[config.mk]
export PLATFORM = ihp-sg13g2
export DESIGN_NAME = aclint_memory_flat
export DESIGN_NICKNAME = d
export VERILOG_FILES = /design/src/rtl/aclint_memory_if.sv /design/src/rtl/aclint_memory.sv /design/src/flat_wrapper.sv
export SDC_FILE = /design/constraint.sdc
export NUM_CORES = 1
export LEC_CHECK = 0
export BUFFER_PORTS_ARGS = -buffer_cell sg13g2_buf_2
export CAP_MARGIN = 25
export CORE_MARGIN = 18
export CORE_UTILIZATION = 31
export CTS_CLUSTER_SIZE = 6
export DETAILED_ROUTE_END_ITERATION = 6
export HOLD_SLACK_MARGIN = 0.12
export SETUP_SLACK_MARGIN = 0.5
export SLEW_MARGIN = 40
export SYNTH_ARGS = -nofsm -noshare
export SYNTH_HDL_FRONTEND = slang
export SYNTH_SLANG_ARGS = --single-unit
[constraint.sdc]
create_clock -name clk -period 3.1 [get_ports clk]
set_input_delay 0.31 -clock clk [delete_from_list [all_inputs] [get_ports clk]]
set_output_delay 0.31 -clock clk [all_outputs]
set_load 0.03 [all_outputs]
[src/rtl/aclint_memory_if.sv]
// Data-bus request/response channel between the core and the ACLINT.
interface aclint_memory_if;
    logic        req_valid;
    logic        req_ready;
    logic [63:0] req_addr;
    logic        req_wen;
    logic [63:0] req_wdata;
    logic [7:0]  req_wmask;
    logic        resp_valid;
    logic [63:0] resp_rdata;

    modport master (
        output req_valid, req_addr, req_wen, req_wdata, req_wmask,
        input  req_ready, resp_valid, resp_rdata
    );

    modport slave (
        input  req_valid, req_addr, req_wen, req_wdata, req_wmask,
        output req_ready, resp_valid, resp_rdata
    );
endinterface

[src/rtl/aclint_memory.sv]
// Single-hart ACLINT: MSWI (msip) and MTIMER (mtime, mtimecmp) behind the data bus.
module aclint_memory #(
    parameter logic [63:0] BASE_ADDR   = 64'h0000_0000_0200_0000,
    parameter int unsigned TICK_DIV    = 1,
    parameter logic [63:0] MTIME_RESET = 64'h0
) (
    input  logic             clk,
    input  logic             rst,
    aclint_memory_if.slave   bus,
    output logic             mtip,
    output logic             msip,
    output logic [63:0]      mtime
);
    // Word indices (offset[15:3]) of the mapped registers.
    localparam logic [12:0] OffMsip     = 13'h0000;
    localparam logic [12:0] OffMtimecmp = 13'h0800;
    localparam logic [12:0] OffMtime    = 13'h17FF;
    localparam logic [31:0] TickLast    = 32'(TICK_DIV - 1);

    logic [63:0] mtime_q, mtime_d;
    logic [63:0] mtimecmp_q, mtimecmp_d;
    logic        msip_q, msip_d;
    logic [31:0] presc_q, presc_d;
    logic        resp_valid_q, resp_valid_d;
    logic [63:0] resp_rdata_q, resp_rdata_d;

    logic [63:0] offset;
    logic [12:0] word;
    logic [63:0] mask64;
    logic [63:0] rdata_sel;
    logic        accept;
    logic        do_write;
    logic        unused_offset;

    // The window is 64 KiB aligned, so only offset[15:3] selects a register.
    assign offset        = bus.req_addr - BASE_ADDR;
    assign word          = offset[15:3];
    assign unused_offset = ^{offset[63:16], offset[2:0]};

    assign bus.req_ready = rst;
    assign accept        = bus.req_valid & bus.req_ready;
    // A write with an all-zero mask is a pure no-op apart from its response.
    assign do_write      = accept & bus.req_wen & (|bus.req_wmask);

    // Expand byte enables to a bit mask.
    always_comb begin
        mask64 = '0;
        for (int b = 0; b < 8; b++) begin
            mask64[8*b +: 8] = {8{bus.req_wmask[b]}};
        end
    end

    // Read mux: current (pre-write) register value at the addressed word.
    always_comb begin
        rdata_sel = '0;
        case (word)
            OffMsip:     rdata_sel = {63'b0, msip_q};
            OffMtimecmp: rdata_sel = mtimecmp_q;
            OffMtime:    rdata_sel = mtime_q;
            default:     rdata_sel = '0;
        endcase
    end

    // Next-state: prescaler/mtime tick, byte-merged writes, registered response.
    always_comb begin
        presc_d      = (presc_q == TickLast) ? 32'd0 : presc_q + 32'd1;
        mtime_d      = (presc_q == TickLast) ? mtime_q + 64'd1 : mtime_q;
        mtimecmp_d   = mtimecmp_q;
        msip_d       = msip_q;
        resp_valid_d = accept;
        resp_rdata_d = (accept && !bus.req_wen) ? rdata_sel : 64'd0;
        if (do_write) begin
            case (word)
                OffMsip: begin
                    if (bus.req_wmask[0]) msip_d = bus.req_wdata[0];
                end
                OffMtimecmp: begin
                    mtimecmp_d = (mtimecmp_q & ~mask64) | (bus.req_wdata & mask64);
                end
                OffMtime: begin
                    // Software write wins over a coincident tick and restarts the period.
                    mtime_d = (mtime_q & ~mask64) | (bus.req_wdata & mask64);
                    presc_d = 32'd0;
                end
                default: ;
            endcase
        end
    end

    // State registers with asynchronous active-low reset.
    always_ff @(posedge clk or negedge rst) begin
        if (!rst) begin
            mtime_q      <= MTIME_RESET;
            mtimecmp_q   <= '1;
            msip_q       <= 1'b0;
            presc_q      <= '0;
            resp_valid_q <= 1'b0;
            resp_rdata_q <= '0;
        end else begin
            mtime_q      <= mtime_d;
            mtimecmp_q   <= mtimecmp_d;
            msip_q       <= msip_d;
            presc_q      <= presc_d;
            resp_valid_q <= resp_valid_d;
            resp_rdata_q <= resp_rdata_d;
        end
    end

    assign bus.resp_valid = resp_valid_q;
    assign bus.resp_rdata = resp_rdata_q;
    assign mtip           = (mtime_q >= mtimecmp_q);
    assign msip           = msip_q;
    assign mtime          = mtime_q;
endmodule

[src/flat_wrapper.sv]
// flat-port wrapper written by rule: the top's interface ports become plain ports
module aclint_memory_flat 
#(
    parameter logic [63:0] BASE_ADDR   = 64'h0000_0000_0200_0000,
    parameter int unsigned TICK_DIV    = 1,
    parameter logic [63:0] MTIME_RESET = 64'h0
)
  (clk, rst, mtip, msip, mtime, bus_req_valid, bus_req_addr, bus_req_wen, bus_req_wdata, bus_req_wmask, bus_req_ready, bus_resp_valid, bus_resp_rdata);
  aclint_memory_if bus_i ();
  input  logic clk;
  input  logic rst;
  output logic mtip;
  output logic msip;
  output logic [63:0] mtime;
  input wire logic [$bits(bus_i.req_valid)-1:0] bus_req_valid;
  input wire logic [$bits(bus_i.req_addr)-1:0] bus_req_addr;
  input wire logic [$bits(bus_i.req_wen)-1:0] bus_req_wen;
  input wire logic [$bits(bus_i.req_wdata)-1:0] bus_req_wdata;
  input wire logic [$bits(bus_i.req_wmask)-1:0] bus_req_wmask;
  output wire logic [$bits(bus_i.req_ready)-1:0] bus_req_ready;
  output wire logic [$bits(bus_i.resp_valid)-1:0] bus_resp_valid;
  output wire logic [$bits(bus_i.resp_rdata)-1:0] bus_resp_rdata;
  assign bus_i.req_valid = bus_req_valid;
  assign bus_i.req_addr = bus_req_addr;
  assign bus_i.req_wen = bus_req_wen;
  assign bus_i.req_wdata = bus_req_wdata;
  assign bus_i.req_wmask = bus_req_wmask;
  assign bus_req_ready = bus_i.req_ready;
  assign bus_resp_valid = bus_i.resp_valid;
  assign bus_resp_rdata = bus_i.resp_rdata;
  aclint_memory #(.BASE_ADDR(BASE_ADDR), .TICK_DIV(TICK_DIV), .MTIME_RESET(MTIME_RESET)) u_core (.clk(clk), .rst(rst), .bus(bus_i), .mtip(mtip), .msip(msip), .mtime(mtime));
endmodule
==> summary.md, run 1 <==
| Metric | Value |
|---|---|
| Final period util | 76.6% |
| DIE HEIGHT | 304 µm |
| Full die area | 0.0925 mm² |
| Pins over their fanout limit | 0 |
| Drt pass-1 iters | 5 |
| Initial Util | 31.4% |
| Root Driver | buf_8 |
| DR WL/cell | 32.2 µm |
| FF-to-FF setup slack | 0.73 ns |
| Final Max Tran Viols | 0 |
| Area taken by multi-input logic gates | 0.00970 mm² |
| Unique masters post-synth | 33 |
| Avg Vias per Cell | 6.58 |
| CTS buffer count | 47 |
| Layout cell share with drive strength beyond 1 | 16.4% |
| # diodes | 0 |
| Predominant post-synthesis flop cell | dfrbpq_1 |
| FF+latch count, synth | 226 |
| Num rows | 70 |
| Initial antenna violation count | 0 |
| Worst hold slack | 0.154 ns |
| Via count | 11.4k |
| Xor and xnor fraction of the mapped netlist area | 3.97% |
| Crit. End Element | output pin |
| Largest buffer count on any clock path | 3 |
| Final Hold Viols | 0 |
| Top post-synthesis cells by area | dfrbpq_1 (50%), nor2_1 (8.1%), o21ai_1 (4.8%) |
| First-pass GRT wire length | 83,400 µm |
| Maximum vdd drop | 3250 µV |
| Detailed placement HPWL | 44,400 µm |
| Chip width | 304 µm |
| Drt drc | 0 |
| Tapcells inserted | 0 |
| Fmax | 421 MHz |
| Setup Skew | 0.0103 ns |
| GPL Wtd Cong | 0.518 |
| Startpoint types | flop |
| Post-synthesis mux area share | 0.570% |
| Core area | 0.0709 mm² |
| # IOs | 272 |
| Commonest cells post-synth | nor2_1 (248), dfrbpq_1 (226), nand2_1 (134), o21ai_1 (118), a21oi_1 (114) |
| H-Tree Depth | 3 |
| Largest net degree at the start of global routing | 9 |
| Synth area leader | dfrbpq_1 |
| Synth warn | 1 |
| Global route overflow | 0 |
| DRT iter0 DRCs | 894 |
| CTS tree | done |
| Register area share after synthesis | 49.7% |
| Post-Syn Instances | 1,439 |
| Syn nets | 1,579 |
| Port bufs | 220 |
| Compound-cell area share of the yosys netlist | 14.3% |
| Global Route Usage Sum | 7.71% |
| Final TNS setup | 0 ns |
| CP max FO | 7 |
| Required time of the critical path | 2.79 ns |
| Slew @ Worst Pin | 0.588 ns |
| Number of global-route vias before repair | 11.3k |
| Detail Route Antenna Nets | 0 |
| Crit Path Category | reg2out |
| Worst-path clk slew | 0.02 ns |
| Setup violators final | 0 |
| Final wirelength | 55,600 µm |
| Worst min path class | in2reg |
| Largest family of logic cells by synthesized area | simple AND/OR/NAND/NOR gates |
| Syn Area/Cell | 15.5 µm² |
| Finished Cell Area | 0.0263 mm² |
| Clock sink count | 226 |
| Leak pwr | 2920 nW |
| Cell Area, Placed | 0.0241 mm² |
| Rel. slew slack | 76.5% |
| Total of max-cap violations | 0 |
| Pwr/cell area | 286 mW/mm² |
| Filler cell count | 4,522 |
| Register Area | 0.0111 mm² |
| Count leader, synth | nor2_1 |
| Min cycle time layout | 2.38 ns |
| CP arrival | 2.07 ns |
| Post-Syn Area | 0.0223 mm² |
| Post-synthesis simple-gate area fraction | 24.6% |
| RSZ-0062 raised after global routing | no |
| Synth top area share | 49.7% |
| Total Nets Final | 1,866 |
| Worst-Skew Late Latency | 0.31 ns |
| Outcome | finished clean |
| Area growth syn-to-layout | 18.0% |
-- state kept, by name, indices dropped and copies added, names as in the netlist --
register               cells
u_core.bus.resp_rdata     64
u_core.mtime              64
u_core.mtimecmp_q         64
u_core.presc_q            32
u_core.bus.resp_valid      1
u_core.msip                1
-- routing by layer --
metal	GRT usage, %	part of all wire, %	up-vias	routed length, µm
Metal5	0	0.12	-	69
Metal1	-	-	5670	-
Metal4	0.525	5.0	6	2800
Metal2	19.5	52	5322	28800
Metal3	11.7	43	366	23900
-- stage by stage --
step	total power, mW	utilization (%)	std cells	setup WS (ns)
2_1_floorplan	4.33	-	1439	1.16
3_3_place_gp	4.49	34.0	1667	0.741
3_5_place_dp	4.50	34.0	1667	0.726
4_1_cts	7.57	37.1	1726	0.552
5_1_grt	7.73	37.1	1727	0.514
6_report	7.53	37.1	1727	0.724
-- worst max-delay path, stage by stage (launching register included) --
cell and delay [ns]:
dfrbpq_1 0.24, xnor2_1 0.13, nor3_1 0.17, nand4_1 0.21, or4_1 0.29, nor4_2 0.20
nand4_1 0.15, o21ai_1 0.19, buf_2 0.17
-- final cells by class --
cell class | instances | share of cell area, %
timing repair buffer | 369 | 12.1
multi-input combinational | 1022 | 36.9
inverter | 60 | 1.24
clock buffer | 49 | 7.71
sequential | 226 | 42.1
clock inverter | 1 | 0.0276
-- final timing paths --
| kind | from | to | depth (start not counted) |
|---|---|---|---|
| worst max-delay path | u_core.mtime[63] | mtip | 8 |
| worst min-delay path | bus_req_wdata[34] | u_core.mtimecmp_q[34] | 2 |
| worst max register to register | u_core.presc_q[20] | u_core.mtime[49] | 9 |
| worst min register to register | u_core.mtimecmp_q[33] | u_core.mtimecmp_q[33] | 2 |
| max in group asynchronous | rst | u_core.mtimecmp_q[23] | 7 |
| min in group asynchronous | rst | u_core.bus.resp_rdata[6] | 1 |
-- cell families after synthesis --
family,after synthesis
AOI/OAI and AO/OA,314
xor gates and xnor gates,61
buffers and inverters,191
DFF,226
muxes,7
and+or+nand+nor,640
-- report_power, final --
group / internal, mW / total, mW / switching, mW
Clock: 2.08 / 3.06 / 0.974
Sequential: 4.04 / 4.11 / 0.0769
Combinational: 0.144 / 0.366 / 0.222
-- placed cells by master (no fill, tap or decap), drive strengths merged, types with 32 or more instances in the layout --
master	netlist	final
dfrbpq	226	226
nor4	32	32
nor3	40	40
a21oi	115	115
and2	47	47
buf	131	408
xnor2	42	42
nor2	248	248
o21ai	118	118
nand3	35	35
inv	60	61
nand2	135	135
a221oi	47	47
-- what timing repair did --
action,CTS,global route
hold endpoints to repair,9,1
gates resized for setup,0,1
hold buffers,9,1
endpoints found under the setup margin,0,1
setup buffers,0,0
(Power assumes the default switching activity.)
==> run 2: changes to the inputs <==
==> constraint.sdc (replaced) <==
create_clock -name clk -period 2.4 [get_ports clk]
set_input_delay 0.24 -clock clk [delete_from_list [all_inputs] [get_ports clk]]
set_output_delay 0.24 -clock clk [all_outputs]
set_load 0.03 [all_outputs]
==> run 2 against run 1 <==
Via count increased by 3.0%. Sequential cell count unchanged. Sequential share of layout area shrank 2.6 points. Final area is 7.2% higher. First-iteration DRC count decreased by 4.6%. Combinational power increased by 53%. Die area unchanged. Global-route usage is 0.35 points higher. Worst hold slack gained 0.056 ns. Non-clock buffer count up 121.
==> summary.md, run 2 (same netlist as run 1, synthesis figures left out) <==
| Metric | Value |
|---|---|
| Worst min path class | in2async |
| Detailed placement HPWL | 45,900 µm |
| Cell Area, Placed | 0.0242 mm² |
| Largest net degree at the start of global routing | 9 |
| Tapcells inserted | 0 |
| Startpoint types | flop |
| Filler cell count | 4,399 |
| Pwr/cell area | 350 mW/mm² |
| Sw Ratio | 17.1% |
| Power share of the sequential group | 53.7% |
| Global route overflow | 0 |
| Worst-Skew Late Latency | 0.31 ns |
| Setup violators final | 0 |
| Initial antenna violation count | 0 |
| Num rows | 70 |
| Slew @ Worst Pin | 0.485 ns |
| Clock power frac | 40.6% |
| Worst-path clk slew | 0.03 ns |
| CP bufs+invs | 2 |
| Chip width | 304 µm |
| CTS buffer count | 47 |
| Root Driver | buf_8 |
| First-pass GRT wire length | 87,100 µm |
| Net Switching | 1.69 mW |
| CP arrival | 1.93 ns |
| CP Cell Sequence | buf_1 -> nor2_1 -> or4_1 -> nand4_1 -> o21ai_1 -> a21o_1 -> nand3_1 -> a21oi_2 -> o21ai_1 -> buf_2 |
| Commonest non-fill, non-tap cell in the layout | nor2_1 |
| Finished Cell Area | 0.0282 mm² |
| Crit Path Category | reg2out |
| Via count | 11.7k |
| CP max FO | 6 |
| Total of max-cap violations | 0 |
| GPL Wtd Cong | 0.534 |
| Initial Util | 31.4% |
| Placed instance count | 1,675 |
| DRT iter0 DRCs | 853 |
| Final Max Tran Viols | 0 |
| Global Route Usage Sum | 8.06% |
| Full die area | 0.0925 mm² |
| Fmax | 460 MHz |
| Final wirelength | 59,000 µm |
| Required time of the critical path | 2.16 ns |
| Gate power share | 5.7% |
| Crit. End Element | output pin |
| CP most frequent cell | o21ai_1 |
| # diodes | 0 |
| Min cycle time layout | 2.17 ns |
| Maximum vdd drop | 7900 µV |
| Final Hold Viols | 0 |
| Total Nets Final | 1,987 |
| Outcome | finished clean |
| Drt drc | 0 |
| Drt pass-1 iters | 5 |
| Slowest cell on crit path | a21oi_2 |
| CTS tree | done |
| Commonest non-fill, non-tap cells in the layout | nor2_1 (245), buf_2 (235), dfrbpq_1 (194), buf_1 (182), nand2_1 (132) |
| Pins over their fanout limit | 0 |
| Clock sink count | 226 |
| Port bufs | 220 |
| DIE HEIGHT | 304 µm |
| H-Tree Depth | 3 |
| Top delay family on crit path | compound AO/OA/AOI/OAI gates |
| RSZ-0062 raised after global routing | yes |
| Power Internal | 8.19 mW |
| Final TNS setup | 0 ns |
| Core area | 0.0709 mm² |
| Fin cells | 1,856 |
| Largest buffer count on any clock path | 3 |
| Area growth syn-to-layout | 26.5% |
| Rel. slew slack | 80.7% |
| Detail Route Antenna Nets | 0 |
| Layout cell share with drive strength beyond 1 | 19.9% |
| Setup Skew | 0.00980 ns |
| Number of global-route vias before repair | 11.6k |
| CP peak stage delay | 0.20 ns |
| Leak pwr | 2840 nW |
| Avg Vias per Cell | 6.31 |
| DR WL/cell | 31.8 µm |
| Final period util | 90.5% |
| # IOs | 272 |
run 2: power by group through the flow:
stage / logic (mW) / registers [mW] / clock network, mW
global route: 0.615 / 5.31 / 4.19
floorplan: 0.239 / 5.35 / 0
finish: 0.559 / 5.30 / 4.02
CTS: 0.568 / 5.30 / 4.04
global placement: 0.473 / 5.33 / 0
detailed placement: 0.484 / 5.34 / 0
run 2: area by class of cell:
cell class | instances | area, µm² | share of cell area, %
Sequential cell | 226 | 11100 | 39.5
Multi-Input combinational cell | 1022 | 9860 | 35.0
Timing Repair Buffer | 490 | 4780 | 17.0
Clock buffer | 57 | 2080 | 7.40
Inverter | 60 | 327 | 1.16
Clock inverter | 1 | 7.26 | 0.0257
run 2: per-layer routing:
metal   wire, µm  GRT usage (%)
Metal2     31900           20.5
Metal3     25500           12.6
Metal4      1680         0.0276
Metal5         0              0
run 2: stage by stage:
step                util (%)  power, mW  hold WS, ns  setup slack, ns
floorplan                  -       5.59        0.274            0.503
global placement        34.1       5.81        0.287            0.227
detailed placement      34.1       5.82        0.292            0.224
CTS                     39.1       9.91        0.188            0.224
global route            39.8       10.1        0.183           0.0860
finish                  39.8       9.88        0.210            0.228
run 2: path summary, 6_finish.rpt:
kind                                       from                        end  slack [ns]  cells after the start
min                                         rst  u_core.bus.resp_rdata[35]        0.21                      1
min reg2reg                u_core.mtimecmp_q[0]       u_core.mtimecmp_q[0]        0.30                      2
max                            u_core.mtime[18]                       mtip        0.23                     10
min in group clk               bus_req_wmask[3]      u_core.mtimecmp_q[30]        0.22                      3
max reg2reg                    u_core.mtime[10]           u_core.mtime[58]        0.51                     13
max in group asynchronous                   rst      u_core.mtimecmp_q[54]        0.92                      6
run 2: what timing repair did:
action,CTS,global route
pin swaps,20,28
setup buffers,26,32
endpoints found under the setup margin,41,43
endpoints found under the hold margin,99,0
hold buffers,65,0
resized for setup,34,37
